File: config.mk
export PLATFORM = asap7
export DESIGN_NAME = convolutor_addr_sched_flat
export DESIGN_NICKNAME = d
export VERILOG_FILES = /design/src/rtl/convolutor_pkg.sv /design/src/rtl/convolutor_addr_sched_if.sv /design/src/rtl/convolutor_delay_line.sv /design/src/rtl/convolutor_addr_sched.sv /design/src/flat_wrapper.sv
export SDC_FILE = /design/constraint.sdc
export NUM_CORES = 1
export LEC_CHECK = 0
export BUFFER_PORTS_ARGS = -buffer_cell BUFx3_ASAP7_75t_R
export CORE_MARGIN = 2
export CORE_UTILIZATION = 40
export CORNER = TC
export DETAILED_ROUTE_END_ITERATION = 12
export PLACE_DENSITY_LB_ADDON = 0.05
export SLEW_MARGIN = 25
export SYNTH_ARGS = -nofsm -noshare
export SYNTH_HDL_FRONTEND = slang
export SYNTH_SLANG_ARGS = --single-unit
File: constraint.sdc
# times in ps, capacitances in fF
create_clock -name clk -period 820 [get_ports clk]
set_input_delay 41 -clock clk [delete_from_list [all_inputs] [get_ports clk]]
set_output_delay 41 -clock clk [all_outputs]
set_load 1 [all_outputs]
File: src/rtl/convolutor_pkg.sv
// Shared types and defaults for the convolution address/loop scheduler.
package convolutor_pkg;

  typedef enum logic [2:0] {
    StIdle,
    StInit,
    StRead,
    StDrain,
    StWrite,
    StDone
  } sched_state_e;

  localparam int unsigned RdLatDefault  = 1;
  localparam int unsigned MacLatDefault = 1;
  localparam int unsigned CYCLE_CNT_W   = 16;

endpackage

File: src/rtl/convolutor_addr_sched_if.sv
// Host/memory/MAC-side signal bundle of the convolution scheduler.
interface convolutor_addr_sched_if #(
  parameter int unsigned ADDR_W = 5
) ();

  logic              start_i;
  logic [ADDR_W:0]   size_x_i;
  logic [ADDR_W:0]   size_y_i;
  logic [ADDR_W-1:0] mem_x_addr_o;
  logic [ADDR_W-1:0] mem_y_addr_o;
  logic              mem_rd_o;
  logic              acc_clr_o;
  logic              acc_en_o;
  logic [ADDR_W:0]   z_addr_o;
  logic              z_write_o;
  logic              busy_o;
  logic              done_o;

  modport master (
    input  start_i, size_x_i, size_y_i,
    output mem_x_addr_o, mem_y_addr_o, mem_rd_o, acc_clr_o, acc_en_o,
    output z_addr_o, z_write_o, busy_o, done_o
  );

  modport slave (
    output start_i, size_x_i, size_y_i,
    input  mem_x_addr_o, mem_y_addr_o, mem_rd_o, acc_clr_o, acc_en_o,
    input  z_addr_o, z_write_o, busy_o, done_o
  );

endinterface

File: src/rtl/convolutor_delay_line.sv
// Fixed-depth shift register with asynchronous clear; aligns read strobes with memory data.
module convolutor_delay_line #(
  parameter int unsigned DEPTH = 1,
  parameter int unsigned WIDTH = 1
) (
  input  logic             clk,
  input  logic             rst_n,
  input  logic [WIDTH-1:0] din_i,
  output logic [WIDTH-1:0] dout_o
);

  logic [DEPTH-1:0][WIDTH-1:0] stage_q, stage_d;

  always_comb begin
    stage_d[0] = din_i;
    for (int i = 1; i < int'(DEPTH); i++) begin
      stage_d[i] = stage_q[i-1];
    end
  end

  always_ff @(posedge clk or negedge rst_n) begin
    if (!rst_n) begin
      stage_q <= '0;
    end else begin
      stage_q <= stage_d;
    end
  end

  assign dout_o = stage_q[DEPTH-1];

endmodule

File: src/rtl/convolutor_addr_sched.sv
// Per-output-sample loop scheduler for z[n] = sum x[k]*y[n-k].
// Optional busy-cycle counter port enabled by CONVOLUTOR_CYCLE_CNT_EN.
module convolutor_addr_sched
  import convolutor_pkg::*;
#(
  parameter int unsigned ADDR_W  = 5,
  parameter int unsigned RD_LAT  = RdLatDefault,
  parameter int unsigned MAC_LAT = MacLatDefault
) (
  input  logic                   clk,
  input  logic                   rst_n,
`ifdef CONVOLUTOR_CYCLE_CNT_EN
  output logic [CYCLE_CNT_W-1:0] cycle_cnt_o,
`endif
  convolutor_addr_sched_if.master bus
);

  localparam int unsigned DrainCycles = RD_LAT + MAC_LAT;

  sched_state_e      state_q, state_d;
  logic [ADDR_W:0]   size_x_q, size_x_d, size_y_q, size_y_d, n_q, n_d;
  logic [ADDR_W+1:0] size_z_q, size_z_d, n_p1;
  logic [ADDR_W-1:0] k_q, k_d, k_hi_q, k_hi_d;
  logic [2:0]        drain_q, drain_d;
  logic              first_q, first_d;

  // Outputs are registered from the current state, so they trail it by one cycle.
  logic [ADDR_W-1:0] x_addr_q, x_addr_d, y_addr_q, y_addr_d;
  logic [ADDR_W:0]   z_addr_q, z_addr_d;
  logic              rd_q, rd_d, clr_tag_q, clr_tag_d, zw_q, zw_d;
  logic              busy_q, busy_d, done_q, done_d;
  logic [1:0]        acc_bits;

  always_comb begin
    state_d  = state_q;
    size_x_d = size_x_q;
    size_y_d = size_y_q;
    size_z_d = size_z_q;
    n_d      = n_q;
    k_d      = k_q;
    k_hi_d   = k_hi_q;
    drain_d  = drain_q;
    first_d  = first_q;
    n_p1     = {1'b0, n_q} + 1'b1;

    unique case (state_q)
      StIdle: begin
        if (bus.start_i) begin
          size_x_d = bus.size_x_i;
          size_y_d = bus.size_y_i;
          size_z_d = {1'b0, bus.size_x_i} + {1'b0, bus.size_y_i} - 1'b1;
          n_d      = '0;
          state_d  = StInit;
        end
      end
      StInit: begin
        if (size_x_q == '0 || size_y_q == '0) begin
          state_d = StDone;
        end else begin
          // Unsigned form of max(0, n-size_y+1); never forms a negative difference.
          k_d     = (n_p1 >= {1'b0, size_y_q}) ? ADDR_W'(n_p1 - {1'b0, size_y_q}) : '0;
          k_hi_d  = (n_q < size_x_q) ? n_q[ADDR_W-1:0] : ADDR_W'(size_x_q - 1'b1);
          first_d = 1'b1;
          state_d = StRead;
        end
      end
      StRead: begin
        first_d = 1'b0;
        if (k_q == k_hi_q) begin
          drain_d = '0;
          state_d = StDrain;
        end else begin
          k_d = k_q + 1'b1;
        end
      end
      StDrain: begin
        if (drain_q == 3'(DrainCycles - 1)) begin
          state_d = StWrite;
        end else begin
          drain_d = drain_q + 1'b1;
        end
      end
      StWrite: begin
        if (n_p1 == size_z_q) begin
          state_d = StDone;
        end else begin
          n_d     = n_q + 1'b1;
          state_d = StInit;
        end
      end
      StDone:  state_d = StIdle;
      default: state_d = StIdle;
    endcase

    rd_d      = (state_q == StRead);
    x_addr_d  = rd_d ? k_q : '0;
    y_addr_d  = rd_d ? ADDR_W'(n_q - {1'b0, k_q}) : '0;
    clr_tag_d = rd_d & first_q;
    zw_d      = (state_q == StWrite);
    z_addr_d  = zw_d ? n_q : '0;
    busy_d    = (state_q == StInit) || rd_d || (state_q == StDrain) || zw_d;
    done_d    = (state_q == StDone);
  end

  always_ff @(posedge clk or negedge rst_n) begin
    if (!rst_n) begin
      state_q   <= StIdle;
      size_x_q  <= '0;
      size_y_q  <= '0;
      size_z_q  <= '0;
      n_q       <= '0;
      k_q       <= '0;
      k_hi_q    <= '0;
      drain_q   <= '0;
      first_q   <= 1'b0;
      x_addr_q  <= '0;
      y_addr_q  <= '0;
      z_addr_q  <= '0;
      rd_q      <= 1'b0;
      clr_tag_q <= 1'b0;
      zw_q      <= 1'b0;
      busy_q    <= 1'b0;
      done_q    <= 1'b0;
    end else begin
      state_q   <= state_d;
      size_x_q  <= size_x_d;
      size_y_q  <= size_y_d;
      size_z_q  <= size_z_d;
      n_q       <= n_d;
      k_q       <= k_d;
      k_hi_q    <= k_hi_d;
      drain_q   <= drain_d;
      first_q   <= first_d;
      x_addr_q  <= x_addr_d;
      y_addr_q  <= y_addr_d;
      z_addr_q  <= z_addr_d;
      rd_q      <= rd_d;
      clr_tag_q <= clr_tag_d;
      zw_q      <= zw_d;
      busy_q    <= busy_d;
      done_q    <= done_d;
    end
  end

  convolutor_delay_line #(
    .DEPTH (RD_LAT),
    .WIDTH (2)
  ) u_acc_dly (
    .clk    (clk),
    .rst_n  (rst_n),
    .din_i  ({clr_tag_q, rd_q}),
    .dout_o (acc_bits)
  );

`ifdef CONVOLUTOR_CYCLE_CNT_EN
  logic [CYCLE_CNT_W-1:0] cnt_q, cnt_d;

  always_comb begin
    cnt_d = cnt_q;
    if (state_q == StIdle && bus.start_i) begin
      cnt_d = '0;
    end else if (busy_q && cnt_q != '1) begin
      cnt_d = cnt_q + 1'b1;
    end
  end

  always_ff @(posedge clk or negedge rst_n) begin
    if (!rst_n) begin
      cnt_q <= '0;
    end else begin
      cnt_q <= cnt_d;
    end
  end

  assign cycle_cnt_o = cnt_q;
`endif

  assign bus.mem_x_addr_o = x_addr_q;
  assign bus.mem_y_addr_o = y_addr_q;
  assign bus.mem_rd_o     = rd_q;
  assign bus.acc_en_o     = acc_bits[0];
  assign bus.acc_clr_o    = acc_bits[1];
  assign bus.z_addr_o     = z_addr_q;
  assign bus.z_write_o    = zw_q;
  assign bus.busy_o       = busy_q;
  assign bus.done_o       = done_q;

endmodule

File: src/flat_wrapper.sv
// flat-port wrapper written by rule: the top's interface ports become plain ports
module convolutor_addr_sched_flat import convolutor_pkg::*;
#(
  parameter int unsigned ADDR_W  = 5,
  parameter int unsigned RD_LAT  = RdLatDefault,
  parameter int unsigned MAC_LAT = MacLatDefault
)
  (clk, rst_n, bus_start_i, bus_size_x_i, bus_size_y_i, bus_mem_x_addr_o, bus_mem_y_addr_o, bus_mem_rd_o, bus_acc_clr_o, bus_acc_en_o, bus_z_addr_o, bus_z_write_o, bus_busy_o, bus_done_o);
  convolutor_addr_sched_if #(.ADDR_W(ADDR_W)) bus_i ();
  input  logic clk;
  input  logic rst_n;
  input wire logic [$bits(bus_i.start_i)-1:0] bus_start_i;
  input wire logic [$bits(bus_i.size_x_i)-1:0] bus_size_x_i;
  input wire logic [$bits(bus_i.size_y_i)-1:0] bus_size_y_i;
  output wire logic [$bits(bus_i.mem_x_addr_o)-1:0] bus_mem_x_addr_o;
  output wire logic [$bits(bus_i.mem_y_addr_o)-1:0] bus_mem_y_addr_o;
  output wire logic [$bits(bus_i.mem_rd_o)-1:0] bus_mem_rd_o;
  output wire logic [$bits(bus_i.acc_clr_o)-1:0] bus_acc_clr_o;
  output wire logic [$bits(bus_i.acc_en_o)-1:0] bus_acc_en_o;
  output wire logic [$bits(bus_i.z_addr_o)-1:0] bus_z_addr_o;
  output wire logic [$bits(bus_i.z_write_o)-1:0] bus_z_write_o;
  output wire logic [$bits(bus_i.busy_o)-1:0] bus_busy_o;
  output wire logic [$bits(bus_i.done_o)-1:0] bus_done_o;
  assign bus_i.start_i = bus_start_i;
  assign bus_i.size_x_i = bus_size_x_i;
  assign bus_i.size_y_i = bus_size_y_i;
  assign bus_mem_x_addr_o = bus_i.mem_x_addr_o;
  assign bus_mem_y_addr_o = bus_i.mem_y_addr_o;
  assign bus_mem_rd_o = bus_i.mem_rd_o;
  assign bus_acc_clr_o = bus_i.acc_clr_o;
  assign bus_acc_en_o = bus_i.acc_en_o;
  assign bus_z_addr_o = bus_i.z_addr_o;
  assign bus_z_write_o = bus_i.z_write_o;
  assign bus_busy_o = bus_i.busy_o;
  assign bus_done_o = bus_i.done_o;
  convolutor_addr_sched #(.ADDR_W(ADDR_W), .RD_LAT(RD_LAT), .MAC_LAT(MAC_LAT)) u_core (.clk(clk), .rst_n(rst_n), .bus(bus_i));
endmodule
After elaboration in Yosys (flattened, before gate mapping):

Cells that the tools add are included.

* flip-flop bits (word level): 65
* latch bits: 0
* memory bits (writable): 0
* memory bits (read-only): 0
* input port bits: 15
* output and inout port bits: 22
* logic and storage cells: 85
* memories: 0

* add/subtract/negate cells: 9
* multipliers: 0
* div/mod/pow operators: 0
* magnitude comparators: 2
* eq/ne operators: 15
* shift operators: 0
* multiplexer cells: 22
* bitwise operators: 2
* reductions and logical operators: 17

Operators by type and width (number)
* $mux 5: 6
* $mux 3: 7
* $mux 6: 3
* $pmux 3 s5: 1
* $logic_not 6->1: 2
* $ne 2x2->1 const B: 6
* $pmux 6 s2: 1
* $reduce_and 3->1: 4
* $pmux 5 s2: 1
* $sub 5x5->5: 2
* $add 6x1->7 const B: 1
* $add 6x6->7: 1
* $eq 7x7->1: 1
* $ge 7x6->1: 1
* $sub 7x1->7 const B: 1
* $add 6x1->6 const B: 1
* $eq 3x1->1 const B: 2
* $eq 3x2->1 const B: 2
* $eq 3x3->1 const B: 2
* $lt 6x6->1: 1
* $pmux 3 s2: 1
* $reduce_and 2->1: 3
* $reduce_bool 2->1: 3
* $add 5x1->5 const B: 1
* other kinds (10): 13

Longest topological paths before layout:

Gate-level depths: netlist of run 1.

* depth in word-level cells: 5
* depth in mapped cells: 11
* mapped depth without buffers: 11

Modules after synthesis:

From an unflattened synthesis of run 1, not the netlist that was laid out.

* cell total of the unflattened synthesis: 388
* area, all modules: 56.250 µm²

Modules (own cells, without submodules)
* convolutor_addr_sched: times used 1, cells an instance 383, area an instance 55.302 µm², sequential area each 23.882 µm²
* convolutor_delay_line: times used 1, cells an instance 5, area an instance 0.948 µm², sequential area each 0.758 µm²

Worst setup path before layout of run 1:

OpenSTA, ideal clock, no wires.

* path type: register to register
* start: reg u_core.n_q[0]
* end: reg u_core.k_q[4]
* library setup time: 21.2 ps
* arrival time: 336.8 ps
* data required time: 798.8 ps
* path slack: 461.9 ps
* stages on the path, launching flop included: 10
* path buffers: 1
* period minus slack after synthesis: 358.1 ps
* cell sequence: DFFASRHQNx1 BUFx2 XNOR2x2 FAx1 FAx1 INVx1 MAJx2 AND4x1 OA21x2 AO221x1

* word-level cells in the longest chain between the ends: 5
* elaborated cells between the ends (all ways): 6
* classes of those cells: add/sub: 2; order compare: 1; mux: 3

Ends and longest elaborated chain
* start: declaration: line convolutor_addr_sched.sv:21 `logic [ADDR_W:0] size_x_q, size_x_d, size_y_q, size_y_d, n_q, n_d;`
* start signal: assignment: line convolutor_addr_sched.sv:129 `n_q <= n_d;`
* $add 6x1->7 (*): line convolutor_addr_sched.sv:44 `n_p1 = {1'b0, n_q} + 1'b1;`
* $ge 7x6->1 / $sub 5x5->5 (equally long branches): line convolutor_addr_sched.sv:61 `k_d = (n_p1 >= {1'b0, size_y_q}) ? ADDR_W'(n_p1 - {1'b0, size_y_q}) : '0;`
* $mux 5 (*): line convolutor_addr_sched.sv:61
* $mux 5 (*): line convolutor_addr_sched.sv:57 `if (size_x_q == '0 || size_y_q == '0) begin`
* $pmux 5 s2 (*): line convolutor_addr_sched.sv:46 `unique case (state_q)`
* end signal: assignment: line convolutor_addr_sched.sv:130 `k_q <= k_d;`
* end: declaration: line convolutor_addr_sched.sv:23 `logic [ADDR_W-1:0] k_q, k_d, k_hi_q, k_hi_d;`

Every way passes the cells marked *; elsewhere a longest branch is shown, timed or not. The select of a mux whose other input is x is not followed.
A chain may end at the register's enable or synchronous reset.

Final worst setup path of run 1:

Ends and elaborated chain as after synthesis.

==> results.py, run 1 <==
metrics = {
    "job": {
        "max_cap_viol_count": 0,
    },
    "logic_synthesis": {
        "ys_types": 38,
        "ys.flop_type": "DFFASRHQNx1",
        "synth_top_area_share": 0.430,
        "netlist_instances": 393,
        "async_flop_share": 1.00,
        "ys_seq_elements": 65,
        "synthTopCellsByCount": "66 x INVx1, 65 x DFFASRHQNx1, 31 x AO21x1",
        "avgSynthCellArea_um2": 0.146,
        "syn_area_um2": 57.2,
        "synth.most_common_cell": "INVx1",
        "netlist_top_cells_area": "DFFASRHQNx1 43%, XNOR2x2 6.2%, INVx1 5.0%, AO21x1 4.7%, NOR2x1 4.3%",
        "ys_seq_area_frac": 0.430,
        "synth.largest_area_cell": "DFFASRHQNx1",
        "synth_warnings": 1,
    },
    "clock_tree": {
        "ctsHoldBuffers": 12,
        "numClockSinks": 65,
        "path_clk_slew_ps": 21,
        "cts_tree": "built",
        "clk_latency_ps": 63,
        "cts_buffer_depth": 2,
        "cts_root_buf": "BUFx4",
        "cts_setup_buffers": 0,
        "cts_max_level": 3,
        "ctsResizeCount": 0,
        "cts_made_buffers": 9,
    },
    "detailed_routing": {
        "drt_wl_total_um": 1100,
        "wl_per_cell_um": 1.86,
        "drt.antenna.violating_nets": 0,
        "drt-initial-drc-count": 145,
        "num_vias": 3693,
        "drc_errors": 0,
        "dr.pass1.iters": 4,
        "routed_via_density": 6.24,
    },
    "floorplanning": {
        "start_util": 0.415,
        "dieArea_um2": 255,
        "die_h_um": 16.0,
        "row_count": 43,
        "die_width_um": 16.0,
        "io_pins": 37,
        "coreArea_um2": 138,
    },
    "power": {
        "powerDensity_nw_per_um2": 2270,
        "p_leak_uw": 0.0569,
        "finalPower_uw": 154,
        "irDropWorstVdd_mv": 0.808,
    },
    "worst_setup_path": {
        "slowest_stage": "DFFASRHQNx1",
        "r2r-end": "u_core.k_q[4]$_DFFE_PN0P_",
        "endpoint_kind": "flop",
        "cp.arrival_ps": 443,
        "slowest_delay_ps": 101,
        "r2r_slack_ps": 422,
        "worstSetupStartpointType": "flop",
        "path_class": "reg2reg",
        "reg2reg_depth": 7,
        "required_ps": 865,
        "crit_fanout": 12,
        "path_cells": "OR4x2 -> NOR2x2 -> FAx1 -> OR3x1 -> AOI21x1 -> OA21x2 -> AO221x1",
        "rr_startpoint": "u_core.n_q[0]$_DFFE_PN0P_",
    },
    "finish": {
        "final_area_um2": 67.5,
        "multi_input_area_um2": 28.5,
        "ff_latch_area_um2": 24.6,
        "fill_cells": 749,
        "diodes": 0,
        "area_growth_pct": 17.9,
        "final_net_count": 527,
        "drive_gt1_frac": 0.322,
    },
    "grt": {
        "grt_pass1_wl_um": 1790,
        "grt_pass1_vias": 3514,
        "grt_max_degree": 66,
        "grt_usage": 0.0541,
        "grt_overflow": 0,
    },
    "timing": {
        "hold_viol": 0,
        "min_period_ps": 398,
        "finalSetupTns_ps": 0,
        "maxSlewHeadroom": 0.348,
        "fin_hold_ws_ps": 7.58,
        "finClkSkew_ps": 3.82,
        "grt_setup_unrepaired": "false",
        "post-route-period-util": 0.486,
        "final_max_slew_viol_count": 0,
        "tightest_slew_ps": 209,
        "fmax_mhz": 2510,
        "setup_viol": 0,
    },
    "worst_hold_path": {
        "hold_class": "in2async",
    },
    "placed_design": {
        "dp_hpwl_um": 837,
        "placed_area_um2": 64.5,
        "port_buffers": 36,
        "place_congestion": 0.559,
    },
    "outcome": {
        "status": "finished, final reports clean",
    },
}
final cells by class:
cell class / instances / share of cell area
clock buffers: 16 / 0.0311
repair buffers: 48 / 0.0596
well taps: 86 / 0.0371
inverters: 66 / 0.0428
tie cells: 65 / 0.0421
flip-flops and latches: 65 / 0.365
multi-input cells: 246 / 0.422
cell usage in the layout, fill, tap and decap left out, types with 12 or more instances in the layout:
cell / n
AND2x2: 27
OA21x2: 12
NOR2x1: 28
NAND2x1: 17
XNOR2x2: 22
AO21x1: 31
INVx1: 66
BUFx2: 13
TIEHIx1: 65
DFFASRHQNx1: 65
BUFx3: 36
flip-flops by register name, summed over array words and instances, names as in the netlist, 2 cells and up:
name and cells:
u_core.drain_q 3, u_core.size_y_q 6, u_core.size_z_q 7, u_core.k_q 5
u_core.bus.z_addr_o 6, u_core.n_q 6, u_core.bus.mem_x_addr_o 5, u_core.u_acc_dly.dout_o 2
u_core.k_hi_q 5, u_core.state_q 3, u_core.size_x_q 6, u_core.bus.mem_y_addr_o 5
routing by layer:
| metal | up-vias | share of wire | track usage | routed length (um) |
|---|---|---|---|---|
| M7 | - | 0 | 0 | 0 |
| M4 | 31 | 0.058 | 0.0160 | 64 |
| M2 | 2115 | 0.41 | 0.118 | 452 |
| M1 | 1412 | - | - | - |
| M3 | 135 | 0.49 | 0.108 | 542 |
| M5 | 0 | 0.036 | 0.0230 | 40 |
| M6 | 0 | 0 | 0 | 0 |
metrics by stage:
step | instances | util | worst slack [ps]
global route | 592 | 0.489 | 406
detailed placement | 564 | 0.468 | 429
global placement | 564 | 0.468 | 434
floorplan | 457 | - | 462
finish | 592 | 0.489 | 422
CTS | 592 | 0.489 | 425
logic make-up after synthesis:
family          Yosys count  synth area share
simple gates            118             0.190
flops                    65             0.430
buf+inv                  81            0.0708
xor+xnor                 28            0.0790
fa+ha+maj                12            0.0415
compound gates           88             0.188
other cells               1          0.000764
where the power goes:
part | internal [uW] | switching (uW) | total [uW]
Combinational | 5.29 | 7.78 | 13.1
Sequential | 61.3 | 0 | 61.3
Clock | 47.1 | 31.9 | 79.1
Total | 114 | 39.7 | 154
critical path, delay by kind of cell, from the launching register on:
family | cells | cell delay, ps
DFF | 1 | 101
adders and majority gates | 1 | 59
AOI/OAI and AO/OA | 3 | 77
and+or+nand+nor | 3 | 141
worst max path at each step:
stage | start | end | slack, ps | cells after the start
after floorplan | u_core.n_q[0]$_DFFE_PN0P_ | u_core.k_q[4]$_DFFE_PN0P_ | 462 | 9
after global placement | u_core.n_q[0]$_DFFE_PN0P_ | u_core.k_q[4]$_DFFE_PN0P_ | 434 | 7
after detailed placement | u_core.n_q[0]$_DFFE_PN0P_ | u_core.k_q[4]$_DFFE_PN0P_ | 429 | 7
after CTS | u_core.n_q[0]$_DFFE_PN0P_ | u_core.k_q[4]$_DFFE_PN0P_ | 425 | 7
after global routing | u_core.n_q[0]$_DFFE_PN0P_ | u_core.k_q[4]$_DFFE_PN0P_ | 406 | 7
final | u_core.n_q[0]$_DFFE_PN0P_ | u_core.k_q[4]$_DFFE_PN0P_ | 422 | 7
(Power assumes the default switching activity.)
==> run 2, diff against run 1 <==
clock period = 420 ps   (was 820 ps; I/O delays follow)
==> run 2 against run 1 <==
- the run now ends with hold timing unresolved
- setup slack worse by 380 ps
- sequential cell count unchanged
- global-route usage about the same
- first-iteration DRC count down 31%
- die area unchanged
- critical endpoint unchanged
- highest routed layer unchanged
==> results.py, run 2 (synthesis results as in run 1) <==
metrics = {
    "floorplanning": {
        "start_util": 0.415,
        "io_pins": 37,
        "die_width_um": 16.0,
        "die_h_um": 16.0,
        "row_count": 43,
        "coreArea_um2": 138,
        "dieArea_um2": 255,
    },
    "grt": {
        "grt_pass1_wl_um": 1780,
        "grt_pass1_vias": 3482,
        "grt_overflow": 0,
        "grt_max_degree": 66,
        "grt_usage": 0.0539,
    },
    "detailed_routing": {
        "drt-initial-drc-count": 100,
        "wl_per_cell_um": 1.80,
        "drt.antenna.violating_nets": 0,
        "drc_errors": 0,
        "routed_via_density": 6.17,
        "drt_wl_total_um": 1110,
        "dr.pass1.iters": 4,
        "num_vias": 3788,
    },
    "timing": {
        "grt_setup_unrepaired": "false",
        "setup_ws_ps": 46.4,
        "tightest_slew_ps": 277,
        "finalSetupTns_ps": 0,
        "fmax_mhz": 2680,
        "maxSlewHeadroom": 0.133,
        "final_max_slew_viol_count": 0,
        "post-route-period-util": 0.889,
        "finClkSkew_ps": 3.70,
        "hold_viol": 7,
        "fin_hold_ws_ps": -15.9,
        "setup_viol": 0,
        "min_period_ps": 374,
    },
    "finish": {
        "drive_gt1_frac": 0.350,
        "layout_common_cells": "66 x INVx1, 65 x DFFASRHQNx1, 65 x TIEHIx1",
        "largest_register": "u_core.size_z_q",
        "final_area_um2": 68.8,
        "largest_register_ffs": 7,
        "final_net_count": 551,
        "final_common_cell": "INVx1",
        "area_growth_pct": 20.2,
        "diodes": 0,
    },
    "clock_tree": {
        "clk_latency_ps": 62,
        "cts_tree": "built",
        "cts_buffer_depth": 2,
        "path_clk_slew_ps": 20,
        "ctsResizeCount": 0,
        "numClockSinks": 65,
        "cts_setup_buffers": 0,
        "cts_max_level": 3,
        "cts_made_buffers": 9,
        "cts_root_buf": "BUFx4",
    },
    "placed_design": {
        "port_buffers": 36,
        "place_congestion": 0.578,
        "placed_area_um2": 65.4,
        "dp_slack_ps": 47.4,
        "dp_hpwl_um": 846,
    },
    "outcome": {
        "status": "finished, violations left",
        "violations": "hold timing",
    },
    "job": {
        "max_cap_viol_count": 0,
    },
    "worst_setup_path": {
        "cp.arrival_ps": 417,
        "path_class": "reg2reg",
        "worstSetupStartpointType": "flop",
        "r2r_slack_ps": 46,
        "required_ps": 464,
        "crit_fanout": 8,
        "endpoint_kind": "flop",
    },
    "power": {
        "powerDensity_nw_per_um2": 3880,
        "irDropWorstVdd_mv": 1.38,
        "p_leak_uw": 0.0589,
    },
    "worst_hold_path": {
        "hold_class": "in2async",
    },
}
==> run 2: changes by cell type in the layout (fill, tap and decap cells not counted) <==
cell and delta:
BUFx2 +16, BUFx10 -2, BUFx3 +10, BUFx8 -2
==> run 2: per-stage QoR <==
step                utilization  hold WS [ps]  instances  total power [uW]
floorplan                     -        -0.163        457               138
global placement          0.474          47.5        574               147
detailed placement        0.474          47.5        574               147
CTS                       0.499          7.44        614               271
global route              0.499          5.69        614               278
finish                    0.499         -15.9        614               267
==> run 2: final timing paths <==
kind | startpoint | to | cells past startpoint
worst max register to register | u_core.n_q[1]$_DFFE_PN0P_ | u_core.k_q[4]$_DFFE_PN0P_ | 7
min in group clk | bus_start_i | u_core.state_q[2]$_DFFE_PN0P_ | 5
max in group asynchronous | rst_n | u_core.state_q[1]$_DFFE_PN0P_ | 2
worst min-delay path | rst_n | u_core.bus.z_addr_o[3]$_DFF_PN0_ | 2
worst min register to register | u_core.clr_tag_q$_DFF_PN0_ | u_core.u_acc_dly.dout_o[1]$_DFF_PN0_ | 1
worst max-delay path | u_core.n_q[1]$_DFFE_PN0P_ | u_core.k_q[4]$_DFFE_PN0P_ | 7
==> run 2: power breakdown <==
group          switching (uW)  total [uW]  internal, uW  leakage, uW
Clock                    58.5         120          61.1      0.00176
Combinational            15.5        27.5          11.9       0.0464
Sequential                  0         120           120       0.0108
Total                    74.0         267           193       0.0589
==> run 2: per-layer routing <==
| layer | wire length (um) | GRT usage |
|---|---|---|
| M2 | 455 | 0.118 |
| M3 | 556 | 0.109 |
| M4 | 58 | 0.0140 |
| M5 | 37 | 0.0212 |
| M6 | 0 | 0 |
| M7 | 0 | 0 |
==> run 2: area by class of cell <==
class | count | area [um^2]
fillers | 729 | 69.1
multi-input cells | 246 | 28.5
well taps | 86 | 2.51
clock buffers | 14 | 1.49
repair buffers | 72 | 5.92
inverters | 66 | 2.89
flip-flops and latches | 65 | 24.6
tie cells | 65 | 2.84
==> run 2: repair_timing <==
action	in CTS	in global routing
hold buffers	26	0
hold endpoints to repair	62	0
endpoints found under the setup margin	0	0
==> run 2: worst max-delay path, stage by stage, from the launching register on <==
cell and delay (ps):
DFFASRHQNx1 88, OR4x2 70, NOR2x2 25, FAx1 56, OR3x1 42, AOI21x1 14, OA21x2 30, AO221x1 29
